### config.mk
export PLATFORM = asap7
export DESIGN_NAME = wb_stage
export DESIGN_NICKNAME = d
export VERILOG_FILES = /design/src/rtl/wb_stage.sv
export SDC_FILE = /design/constraint.sdc
export NUM_CORES = 1
export LEC_CHECK = 0
export BUFFER_PORTS_ARGS = -buffer_cell BUFx4_ASAP7_75t_R
export CAP_MARGIN = 10
export CELL_PAD_IN_SITES_DETAIL_PLACEMENT = 1
export CELL_PAD_IN_SITES_GLOBAL_PLACEMENT = 1
export CORE_MARGIN = 1
export CORE_UTILIZATION = 35
export CORNER = BC
export CTS_CLUSTER_SIZE = 12
export DETAILED_ROUTE_END_ITERATION = 7
export MAX_ROUTING_LAYER = M5
export PLACE_DENSITY_LB_ADDON = 0.1
export SKIP_LAST_GASP = 1
export SLEW_MARGIN = 10
export SYNTH_ARGS = -nofsm -noshare
export SYNTH_HDL_FRONTEND = slang
export SYNTH_SLANG_ARGS = --single-unit
### constraint.sdc
# times in ps, capacitances in fF
create_clock -name clk -period 195 [get_ports clk]
set_clock_uncertainty 20 [all_clocks]
set_input_delay 19.5 -clock clk [delete_from_list [all_inputs] [get_ports clk]]
set_output_delay 19.5 -clock clk [all_outputs]
set_load 1 [all_outputs]
### src/rtl/wb_stage.sv
// Write-back stage: selects the result source, extends load data, waits on DMEM
// read data for loads, drives the register file write port and counts retirements.
module wb_stage #(
    parameter int REG_ADDR_WIDTH = 5,
    parameter int REG_WIDTH      = 32
) (
    input  logic                      clk,
    input  logic                      reset,
    input  logic                      in_valid,
    output logic                      in_ready,
    input  logic                      in_rd_we,
    input  logic [REG_ADDR_WIDTH-1:0] in_rd_addr,
    input  logic [1:0]                in_wb_sel,
    input  logic [REG_WIDTH-1:0]      in_alu_result,
    input  logic [REG_WIDTH-1:0]      in_pc_plus4,
    input  logic [REG_WIDTH-1:0]      in_imm,
    input  logic [2:0]                in_load_type,
    input  logic                      mem_rvalid,
    input  logic [REG_WIDTH-1:0]      mem_rdata,
    output logic                      wr_en,
    output logic [REG_ADDR_WIDTH-1:0] addr_rd,
    output logic [REG_WIDTH-1:0]      data_rd,
    output logic                      busy,
    output logic [31:0]               instr_retired
);

    typedef enum logic {
        S_IDLE     = 1'b0,
        S_WAIT_MEM = 1'b1
    } state_t;

    localparam logic [1:0] SEL_ALU = 2'd0;
    localparam logic [1:0] SEL_MEM = 2'd1;
    localparam logic [1:0] SEL_PC4 = 2'd2;
    localparam logic [1:0] SEL_IMM = 2'd3;

    localparam logic [2:0] LD_B  = 3'b000;
    localparam logic [2:0] LD_H  = 3'b001;
    localparam logic [2:0] LD_BU = 3'b100;
    localparam logic [2:0] LD_HU = 3'b101;

    state_t                      r_state;
    logic                        r_wr_en;
    logic [REG_ADDR_WIDTH-1:0]   r_addr_rd;
    logic [REG_WIDTH-1:0]        r_data_rd;
    logic                        r_busy;
    logic [31:0]                 r_retired;

    // Load context captured at accept, used when the DMEM word arrives.
    logic                        r_ld_we;
    logic [REG_ADDR_WIDTH-1:0]   r_ld_addr;
    logic [2:0]                  r_ld_type;
    logic [1:0]                  r_ld_off;

    logic [REG_WIDTH-1:0]        w_src;
    logic [REG_WIDTH-1:0]        w_load_ext;
    logic [7:0]                  w_byte;
    logic [15:0]                 w_half;

    assign w_byte = mem_rdata[{r_ld_off, 3'b000} +: 8];
    assign w_half = mem_rdata[{r_ld_off[1], 4'b0000} +: 16];

    // NOTE: every always_comb output gets a default first so no path can infer a latch.
    always_comb begin
        w_src = in_alu_result;
        case (in_wb_sel)
            SEL_PC4: w_src = in_pc_plus4;
            SEL_IMM: w_src = in_imm;
            default: w_src = in_alu_result;
        endcase
    end

    always_comb begin
        w_load_ext = mem_rdata;
        case (r_ld_type)
            LD_B:    w_load_ext = {{(REG_WIDTH-8){w_byte[7]}}, w_byte};
            LD_BU:   w_load_ext = {{(REG_WIDTH-8){1'b0}}, w_byte};
            LD_H:    w_load_ext = {{(REG_WIDTH-16){w_half[15]}}, w_half};
            LD_HU:   w_load_ext = {{(REG_WIDTH-16){1'b0}}, w_half};
            default: w_load_ext = mem_rdata;
        endcase
    end

    // NOTE: all state here is sequential, so every assignment is non-blocking (<=).
    always_ff @(posedge clk) begin
        if (reset) begin
            r_state   <= S_IDLE;
            r_wr_en   <= 1'b0;
            r_addr_rd <= '0;
            r_data_rd <= '0;
            r_busy    <= 1'b0;
            r_retired <= '0;
            r_ld_we   <= 1'b0;
            r_ld_addr <= '0;
            r_ld_type <= '0;
            r_ld_off  <= '0;
        end else begin
            r_wr_en <= 1'b0;
            case (r_state)
                S_IDLE: begin
                    if (in_valid) begin
                        if (in_wb_sel == SEL_MEM) begin
                            r_ld_we   <= in_rd_we;
                            r_ld_addr <= in_rd_addr;
                            r_ld_type <= in_load_type;
                            r_ld_off  <= in_alu_result[1:0];
                            r_busy    <= 1'b1;
                            r_state   <= S_WAIT_MEM;
                        end else begin
                            r_wr_en   <= in_rd_we && (in_rd_addr != '0);
                            r_addr_rd <= in_rd_addr;
                            r_data_rd <= w_src;
                            r_retired <= r_retired + 32'd1;
                        end
                    end
                end
                S_WAIT_MEM: begin
                    if (mem_rvalid) begin
                        r_wr_en   <= r_ld_we && (r_ld_addr != '0);
                        r_addr_rd <= r_ld_addr;
                        r_data_rd <= w_load_ext;
                        r_retired <= r_retired + 32'd1;
                        r_busy    <= 1'b0;
                        r_state   <= S_IDLE;
                    end
                end
                default: begin
                    r_busy  <= 1'b0;
                    r_state <= S_IDLE;
                end
            endcase
        end
    end

    assign in_ready      = (r_state == S_IDLE);
    assign wr_en         = r_wr_en;
    assign addr_rd       = r_addr_rd;
    assign data_rd       = r_data_rd;
    assign busy          = r_busy;
    assign instr_retired = r_retired;

endmodule

==> flow_metrics.py, run 1 <==
metrics = {
    "outcome": {
        "status": "complete, but fails checks",
        "violations": "setup timing",
    },
    "critical_path": {
        "cp_max_fo": 6,
        "r2r_cells": 5,
        "path_buf_inv": 0,
        "worstSetupPathType": "reg -> reg",
        "cp_data_required_time_ps": 216,
        "rr_startpoint": "instr_retired[13]",
        "endpoint_kind": "flip-flop",
        "crit_top_cell": "OR5x1",
        "rrSetupSlack_ps": -13,
        "crit_chain": "OR3x1 > OR5x1 > OR2x6 > OR5x1 > OAI21x1",
        "cp_top_family": "simple AND/OR/NAND/NOR gates",
        "r2r-end": "instr_retired[28]",
        "critical-path-max-stage-delay_ps": 46,
        "worstPathArrival_ps": 229,
        "critPathSlowestCell": "DFFHQNx1",
        "cp-start-kind": "flip-flop",
    },
    "die": {
        "ioPinCount": 215,
        "rows": 55,
        "die_x_um": 17.1,
        "core_area_um2": 224,
        "die_area_um2": 292,
        "start_util_pct": 35.7,
        "die_h_um": 17.1,
    },
    "synth": {
        "synth.distinct_cells": 32,
        "synth_top_cell_by_area": "DFFHQNx1",
        "ys_warn_count": 1,
        "syn_area_um2": 79.8,
        "syn_avg_cell_area_um2": 0.117,
        "yosysTopAreaCellShare_pct": 30.3,
        "ys_ff_latch": 83,
        "synth_nets": 825,
        "ys_seq_area_share_pct": 30.3,
        "syn_inst": 682,
        "ys_top_cells_by_area": "DFFHQNx1, OA211x2, AOI21x1, AO221x1, AO21x1",
    },
    "placement": {
        "hpwl_um": 2080,
        "port_buffers": 214,
        "gp_congestion": 0.655,
        "placed_cells": 1036,
        "place_ws_ps": -15.1,
    },
    "sta": {
        "tightest_slew_ps": 84.5,
        "drv_slew": 0,
        "slew_headroom_pct": 73.6,
        "finalCritPeriodShare_pct": 107,
        "fin_ws_ps": -13.3,
        "min_period_ps": 208,
        "max_freq_ghz": 4.80,
        "setup_viol": 43,
        "hold_violations": 0,
        "rsz0062_at_grt": "yes",
    },
    "clock_tree": {
        "clock_latency_ps": 49,
        "clk_pin_slew_worst_paths_ps": 21,
        "cts-buffers-inserted": 9,
        "cts_tree": "built",
        "cts.path.max_buffers": 2,
        "cts.sinks": 83,
        "h-tree-depth": 3,
        "cts_root_buffer": "BUFx4",
    },
    "cells_and_area": {
        "syn_to_final_growth_pct": 54.6,
        "num-nets-final": 1232,
        "final_cells": 1204,
        "drive_above_1_share_pct": 58.1,
        "regArea_um2": 24.2,
        "multi_input_area_um2": 48.4,
        "final_cell_mix": "BUFx4, BUFx2, INVx1",
        "final_common_cell": "BUFx4",
        "fillers": 1731,
        "diodes": 0,
        "utilization_pct": 55.2,
    },
    "global_route": {
        "grt_usage_pct": 14.9,
        "grt_pass1_vias": 8310,
        "grt_pass1_wl_um": 4320,
        "overflow": 0,
        "grt_max_degree": 34,
    },
    "drt": {
        "wl_per_cell_um": 2.32,
        "dr_total_vias": 8285,
        "drc_errors": 0,
        "wl_m2_um": 1040,
        "routed.top_layer": "M5",
        "dr_wl_m4_um": 241,
        "first_pass_iters": 4,
        "via_per_inst": 6.88,
        "postRouteAntennaNets": 0,
        "routed_wl_um": 2800,
        "wl_m3_um": 1370,
        "drt_iter0_drc": 207,
    },
    "power": {
        "comb_power_share_pct": 30.3,
        "internal_power_mw": 1.32,
        "p_clk_share_pct": 30.2,
        "cellPowerDensity_nw_per_um2": 14500,
        "p_leak_nw": 87.9,
        "p_sw_share_pct": 26.1,
        "p_seq_share_pct": 39.6,
        "ir_worst_vdd_v": 0.00392,
        "switching_power_uw": 466,
    },
    "worst_hold_path": {
        "holdPathEnd": "data_rd[28]",
        "hold_start": "in_imm[28]",
        "hold_path.class": "in -> reg",
        "hold_depth": 5,
    },
    "run": {
        "cap_violations": 0,
    },
}
==> cells in the mapped netlist (all sizes together) <==
cell    number
AO21        49
OA31         2
AO31         4
XNOR2        5
INV         92
AND5         6
OR3         40
BUF         47
AOI211       1
OA221        1
DFFHQN      83
AND3        18
AO32         8
OAI21        5
NAND2       35
AND4         2
OR2         44
AO221       31
OR5          9
AND2        43
OA211       56
OR4         20
OA21         6
AOI21       51
NOR2        24
==> routing by layer <==
layer,track usage (%),vias up
M4,4.11,140
M5,4.58,0
M6,-,0
M1,-,3230
M3,23.2,495
M7,-,-
M2,23.9,4420
==> worst min-delay path, cell delays in order <==
cell and delay (ps):
BUFx4 15, OA211x2 21, AOI21x1 6, AO221x1 17, AOI21x1 6
==> layout make-up <==
cell class                      instances  share of cell area [%]
Timing Repair Buffer                  442                    33.4
Clock inverter                          1                  0.0591
Clock buffer                           15                    1.82
Multi-Input combinational cell        461                    39.2
Tap cell                              110                    2.60
Inverter                               92                    3.31
Sequential cell                        83                    19.6
==> timing repair <==
action                                  in CTS  in global routing
setup buffers                               12                  7
hold endpoints to repair                    57                  4
hold buffers                               129                  4
gates cloned                                 1                  2
endpoints found under the setup margin      56                 62
pin swaps                                   15                 25
gates resized for setup                      7                 18
==> sequential cells by signal, summed over array words and instances (netlist names) <==
signal	count
r_ld_off	2
r_state	1
wr_en	1
r_ld_we	1
r_ld_addr	5
addr_rd	5
busy	1
instr_retired	32
r_ld_type	3
data_rd	32
==> cell families after synthesis <==
| kind of cell | Yosys count | synth area share, % |
|---|---|---|
| AO/OA/AOI/OAI | 214 | 31.6 |
| XOR/XNOR | 5 | 1.00 |
| buffers and inverters | 139 | 9.52 |
| flip-flops | 83 | 30.3 |
| AND/OR/NAND/NOR | 241 | 27.6 |
==> per-stage QoR <==
stage | total power [mW] | TNS, ps | cell area (µm²) | hold WS (ps)
after floorplan | 0.991 | -330 | 80.5 | 2.27
after global placement | 1.19 | -215 | 109 | 21.7
after detailed placement | 1.19 | -326 | 109 | 22.3
after CTS | 1.77 | -98.2 | 122 | 0.116
after global routing | 1.83 | -384 | 123 | 0.233
final | 1.79 | -154 | 123 | 1.57
==> how the worst max path moves through the flow <==
stage,from,slack (ps),depth (start not counted),endpoint
after global placement,instr_retired[13],-12,5,instr_retired[31]
after global routing,instr_retired[13],-18,5,instr_retired[28]
final,instr_retired[13],-13,5,instr_retired[28]
after floorplan,instr_retired[12],-21,5,instr_retired[28]
after detailed placement,instr_retired[13],-15,5,instr_retired[24]
after CTS,instr_retired[13],-13,5,instr_retired[28]
==> power by group through the flow <==
stage	sequential (mW)	clock, mW	combinational, mW
2_1_floorplan	0.729	0	0.262
3_3_place_gp	0.731	0	0.457
3_5_place_dp	0.732	0	0.462
4_1_cts	0.708	0.539	0.525
5_1_grt	0.709	0.558	0.563
6_report	0.707	0.539	0.541
(Power assumes the default switching activity.)
==> inputs of run 2 (changes only) <==
--- a/config.mk
+++ b/config.mk
@@ -10,8 +10,9 @@
 export CELL_PAD_IN_SITES_DETAIL_PLACEMENT = 1
 export CELL_PAD_IN_SITES_GLOBAL_PLACEMENT = 1
 export CORE_MARGIN = 1
-export CORE_UTILIZATION = 35
+export CORE_UTILIZATION = 36
 export CORNER = BC
+export CTS_BUF_LIST = BUFx8_ASAP7_75t_R
 export CTS_CLUSTER_SIZE = 12
 export DETAILED_ROUTE_END_ITERATION = 7
 export MAX_ROUTING_LAYER = M5
==> flow_metrics.py, run 2 (synthesis gave the netlist of run 1 again) <==
metrics = {
    "outcome": {
        "status": "complete, but fails checks",
        "violations": "setup timing",
    },
    "sta": {
        "tightest_slew_ps": 99.8,
        "max_freq_ghz": 4.88,
        "rsz0062_at_grt": "yes",
        "finalCritPeriodShare_pct": 105,
        "min_period_ps": 205,
        "setup_tns_ps": -108,
        "setup_viol": 34,
        "fin_ws_ps": -9.96,
        "hold_violations": 0,
        "drv_slew": 0,
        "slew_headroom_pct": 68.8,
    },
    "power": {
        "p_sw_share_pct": 26.9,
        "comb_power_share_pct": 30.2,
        "switching_power_uw": 457,
        "p_clk_share_pct": 28.0,
        "internal_power_mw": 1.24,
        "cellPowerDensity_nw_per_um2": 14400,
        "p_seq_share_pct": 41.8,
        "ir_worst_vdd_v": 0.00470,
        "p_leak_nw": 83.2,
    },
    "worst_hold_path": {
        "hold_depth": 5,
        "hold_path.class": "in -> reg",
        "hold_start": "mem_rdata[22]",
        "holdPathEnd": "data_rd[22]",
    },
    "clock_tree": {
        "cts_root_buffer": "BUFx8",
        "clock_latency_ps": 42,
        "cts-buffers-inserted": 9,
        "cts.sinks": 83,
        "cts_tree": "built",
        "clk_pin_slew_worst_paths_ps": 14,
        "cts.path.max_buffers": 2,
        "h-tree-depth": 3,
    },
    "global_route": {
        "grt_usage_pct": 15.0,
        "grt_max_degree": 34,
        "overflow": 0,
        "grt_pass1_vias": 8075,
        "grt_pass1_wl_um": 4150,
    },
    "critical_path": {
        "r2r-end": "instr_retired[24]",
        "cp_max_fo": 6,
        "rr_startpoint": "instr_retired[12]",
        "critPathSlowestCell": "DFFHQNx2",
        "endpoint_kind": "flip-flop",
        "critical-path-max-stage-delay_ps": 45,
        "worstPathArrival_ps": 219,
        "r2r_cells": 5,
        "rrSetupSlack_ps": -10,
        "cp_data_required_time_ps": 209,
        "cp-start-kind": "flip-flop",
        "crit_chain": "OR3x1 > OR5x1 > NOR2x1 > AND5x1 > AO21x2",
        "worstSetupPathType": "reg -> reg",
    },
    "drt": {
        "dr_total_vias": 7966,
        "wl_per_cell_um": 2.42,
        "first_pass_iters": 4,
        "routed_wl_um": 2760,
        "postRouteAntennaNets": 0,
        "via_per_inst": 6.98,
        "drt_iter0_drc": 193,
        "drc_errors": 0,
    },
    "placement": {
        "gp_congestion": 0.648,
        "hpwl_um": 2120,
        "port_buffers": 214,
        "placed_area_um2": 109,
    },
    "cells_and_area": {
        "final_design_area_no_fill_um2": 118,
        "syn_to_final_growth_pct": 48.0,
        "diodes": 0,
        "drive_above_1_share_pct": 55.1,
        "num-nets-final": 1171,
        "final_common_cell": "BUFx4",
        "final_cell_mix": "BUFx4, INVx1, DFFHQNx1",
    },
    "die": {
        "die_area_um2": 285,
        "core_area_um2": 217,
        "start_util_pct": 36.9,
        "die_h_um": 16.9,
        "ioPinCount": 215,
        "die_x_um": 16.9,
        "rows": 54,
    },
    "run": {
        "cap_violations": 0,
    },
}
run 2: changes by cell type in the layout (fill, tap and decap cells not counted), sizes merged:
cell / change
OA21: -1
BUF: -65
INV: +5
run 2: worst max-delay path: cells and delay by family, from the launching register on:
kind / cells / cell delay (ps)
AO/OA/AOI/OAI: 1 / 13
flip-flops: 1 / 45
AND/OR/NAND/NOR: 4 / 118
run 2: area by class of cell:
type / count / area [µm²]
repair buffers: 382 / 36.4
inverters: 92 / 4.05
well taps: 108 / 3.15
fillers: 1619 / 98.4
flip-flops and latches: 83 / 24.2
clock inverters: 6 / 0.306
multi-input cells: 460 / 48.3
clock buffers: 10 / 1.75
run 2: what timing repair did:
| action | CTS | global route |
|---|---|---|
| gates resized for setup | 5 | 5 |
| endpoints found under the hold margin | 35 | 2 |
| cloned | 0 | 2 |
| setup buffers | 5 | 7 |
| endpoints found under the setup margin | 35 | 42 |
| hold buffers | 74 | 2 |
| pin swaps | 10 | 15 |
run 2: worst max path at each step:
stage | start | end | slack, ps | cells past startpoint
floorplan | instr_retired[12] | instr_retired[28] | -21 | 5
global placement | instr_retired[13] | instr_retired[31] | -10 | 5
finish | instr_retired[12] | instr_retired[24] | -10 | 5
global route | instr_retired[12] | instr_retired[24] | -14 | 5
detailed placement | instr_retired[13] | instr_retired[24] | -15 | 5
CTS | instr_retired[4] | instr_retired[19] | -9 | 5
run 2: per-stage QoR:
step	hold WS (ps)	utilization [%]	total power, mW	std cells	worst slack, ps
2_1_floorplan	2.27	-	0.991	682	-20.8
3_3_place_gp	21.6	50.4	1.19	1037	-10.4
3_5_place_dp	22.0	50.4	1.20	1037	-14.7
4_1_cts	0.119	54.0	1.69	1131	-8.79
5_1_grt	0.746	54.6	1.74	1141	-14.1
6_report	1.80	54.6	1.70	1141	-9.96
run 2: per-layer routing:
layer | wire (µm) | vias up | global-route usage, % | share of wire [%]
M1 | - | 3106 | - | -
M3 | 1310 | 499 | 23.3 | 47
M5 | 175 | 0 | 4.66 | 6.3
M2 | 1010 | 4208 | 24.0 | 37
M7 | 0 | - | - | 0
M4 | 262 | 153 | 4.31 | 9.5
M6 | 0 | 0 | - | 0
run 2: power by group through the flow:
stage	logic, mW	clock network (mW)	registers (mW)
floorplan	0.262	0	0.729
global placement	0.459	0	0.731
detailed placement	0.465	0	0.731
CTS	0.500	0.477	0.712
global route	0.533	0.496	0.713
finish	0.513	0.476	0.712
==> inputs of run 3 (changes only) <==
--- a/config.mk
+++ b/config.mk
@@ -10,7 +10,7 @@
 export CELL_PAD_IN_SITES_DETAIL_PLACEMENT = 1
 export CELL_PAD_IN_SITES_GLOBAL_PLACEMENT = 1
 export CORE_MARGIN = 1
-export CORE_UTILIZATION = 36
+export CORE_UTILIZATION = 43
 export CORNER = BC
 export CTS_BUF_LIST = BUFx8_ASAP7_75t_R
 export CTS_CLUSTER_SIZE = 12
==> constraint.sdc (replaced) <==
# times in ps, capacitances in fF
create_clock -name clk -period 255 [get_ports clk]
set_clock_uncertainty 20 [all_clocks]
set_input_delay 25.5 -clock clk [delete_from_list [all_inputs] [get_ports clk]]
set_output_delay 25.5 -clock clk [all_outputs]
set_load 1 [all_outputs]
==> flow_metrics.py, run 3 (synthesis gave the netlist of run 1 again) <==
metrics = {
    "global_route": {
        "grt_pass1_vias": 7663,
        "overflow": 0,
        "grt_max_degree": 34,
        "grt_usage_pct": 16.6,
        "grt_pass1_wl_um": 3950,
    },
    "die": {
        "ioPinCount": 215,
        "start_util_pct": 43.6,
        "die_area_um2": 244,
        "die_h_um": 15.6,
        "die_x_um": 15.6,
        "core_area_um2": 183,
        "rows": 50,
    },
    "clock_tree": {
        "cts_setup_buffers": 0,
        "clock_latency_ps": 42,
        "ctsHoldBuffers": 62,
        "cts_tree": "built",
        "h-tree-depth": 3,
        "cts_root_buffer": "BUFx8",
        "cts.path.max_buffers": 2,
        "cts-buffers-inserted": 9,
        "cts_resized": 0,
        "clk_pin_slew_worst_paths_ps": 14,
        "cts.sinks": 83,
    },
    "placement": {
        "hpwl_um": 1970,
        "gp_congestion": 0.642,
        "place_ws_ps": 21.2,
        "port_buffers": 214,
        "placed_cells": 973,
    },
    "sta": {
        "finalCritPeriodShare_pct": 96.9,
        "setup_tns_ps": 0,
        "slew_headroom_pct": 67.5,
        "min_period_ps": 247,
        "fin_ws_ps": 7.81,
        "setup_viol": 0,
        "drv_slew": 0,
        "tightest_slew_ps": 104,
        "max_freq_ghz": 4.05,
        "hold_slack_ps": 1.90,
        "hold_violations": 0,
        "rsz0062_at_grt": "no",
    },
    "power": {
        "cellPowerDensity_nw_per_um2": 11800,
        "p_leak_nw": 71.8,
        "ir_worst_vdd_v": 0.00373,
    },
    "cells_and_area": {
        "diodes": 0,
        "final_common_cell": "BUFx4",
        "syn_to_final_growth_pct": 37.8,
        "final_cell_mix": "BUFx4, INVx1, DFFHQNx1",
        "final_cells": 1051,
        "num-nets-final": 1089,
        "drive_above_1_share_pct": 50.7,
        "utilization_pct": 60.1,
    },
    "drt": {
        "drc_errors": 0,
        "wl_per_cell_um": 2.43,
        "postRouteAntennaNets": 0,
        "first_pass_iters": 4,
        "routed_wl_um": 2550,
        "via_per_inst": 7.21,
        "drt_iter0_drc": 185,
        "dr_total_vias": 7573,
    },
    "critical_path": {
        "endpoint_kind": "flip-flop",
        "cp-start-kind": "flip-flop",
        "worstSetupPathType": "reg -> reg",
        "crit_chain": "INVx2 > AO21x1 > AO21x1 > AOI21x1 > BUFx3 > AOI21x1 > BUFx2",
        "worstPathArrival_ps": 265,
        "cp_max_fo": 17,
        "cp_data_required_time_ps": 273,
        "critPathSlowestCell": "DFFHQNx1",
        "critical-path-max-stage-delay_ps": 63,
    },
    "outcome": {
        "status": "complete, no violations",
    },
    "run": {
        "cap_violations": 0,
    },
    "worst_hold_path": {
        "hold_path.class": "in -> reg",
    },
}
run 3: through the flow:
step	cell area [µm²]	total power [mW]
after global routing	110	1.33
final	110	1.30
after detailed placement	103	0.901
after CTS	110	1.30
after global placement	103	0.896
after floorplan	79.8	0.753
run 3: final timing paths:
check,from,to,slack (ps),depth (start not counted)
min reg2reg,instr_retired[5],instr_retired[5],22,1
max,r_ld_off[1],data_rd[27],8,7
min,in_load_type[0],r_ld_type[0],2,3
max reg2reg,r_ld_off[1],data_rd[27],8,7
run 3: worst max-delay path, delay by kind of cell (launching register included):
kind                   cells  cell delay, ps
AO/OA/AOI/OAI              4              71
flip-flops                 1              63
buffers and inverters      3              78
run 3: cell type report:
cell class              count  area [µm²]
well taps                 100        2.92
multi-input cells         460        48.0
repair buffers            300        28.6
fillers                  1445        73.0
clock inverters             5       0.321
flip-flops and latches     83        24.2
clock buffers              11        1.92
inverters                  92        4.04
run 3: where the power goes:
group	internal [mW]	switching [mW]
clock network	0.202	0.185
logic	0.222	0.145
registers	0.526	0.0204
total	0.950	0.350
run 3: metal layers:
metal	wire length, µm	track usage [%]
M5	155	5.02
M3	1230	25.8
M7	0	-
M2	914	26.6
M4	247	4.80
M6	0	-
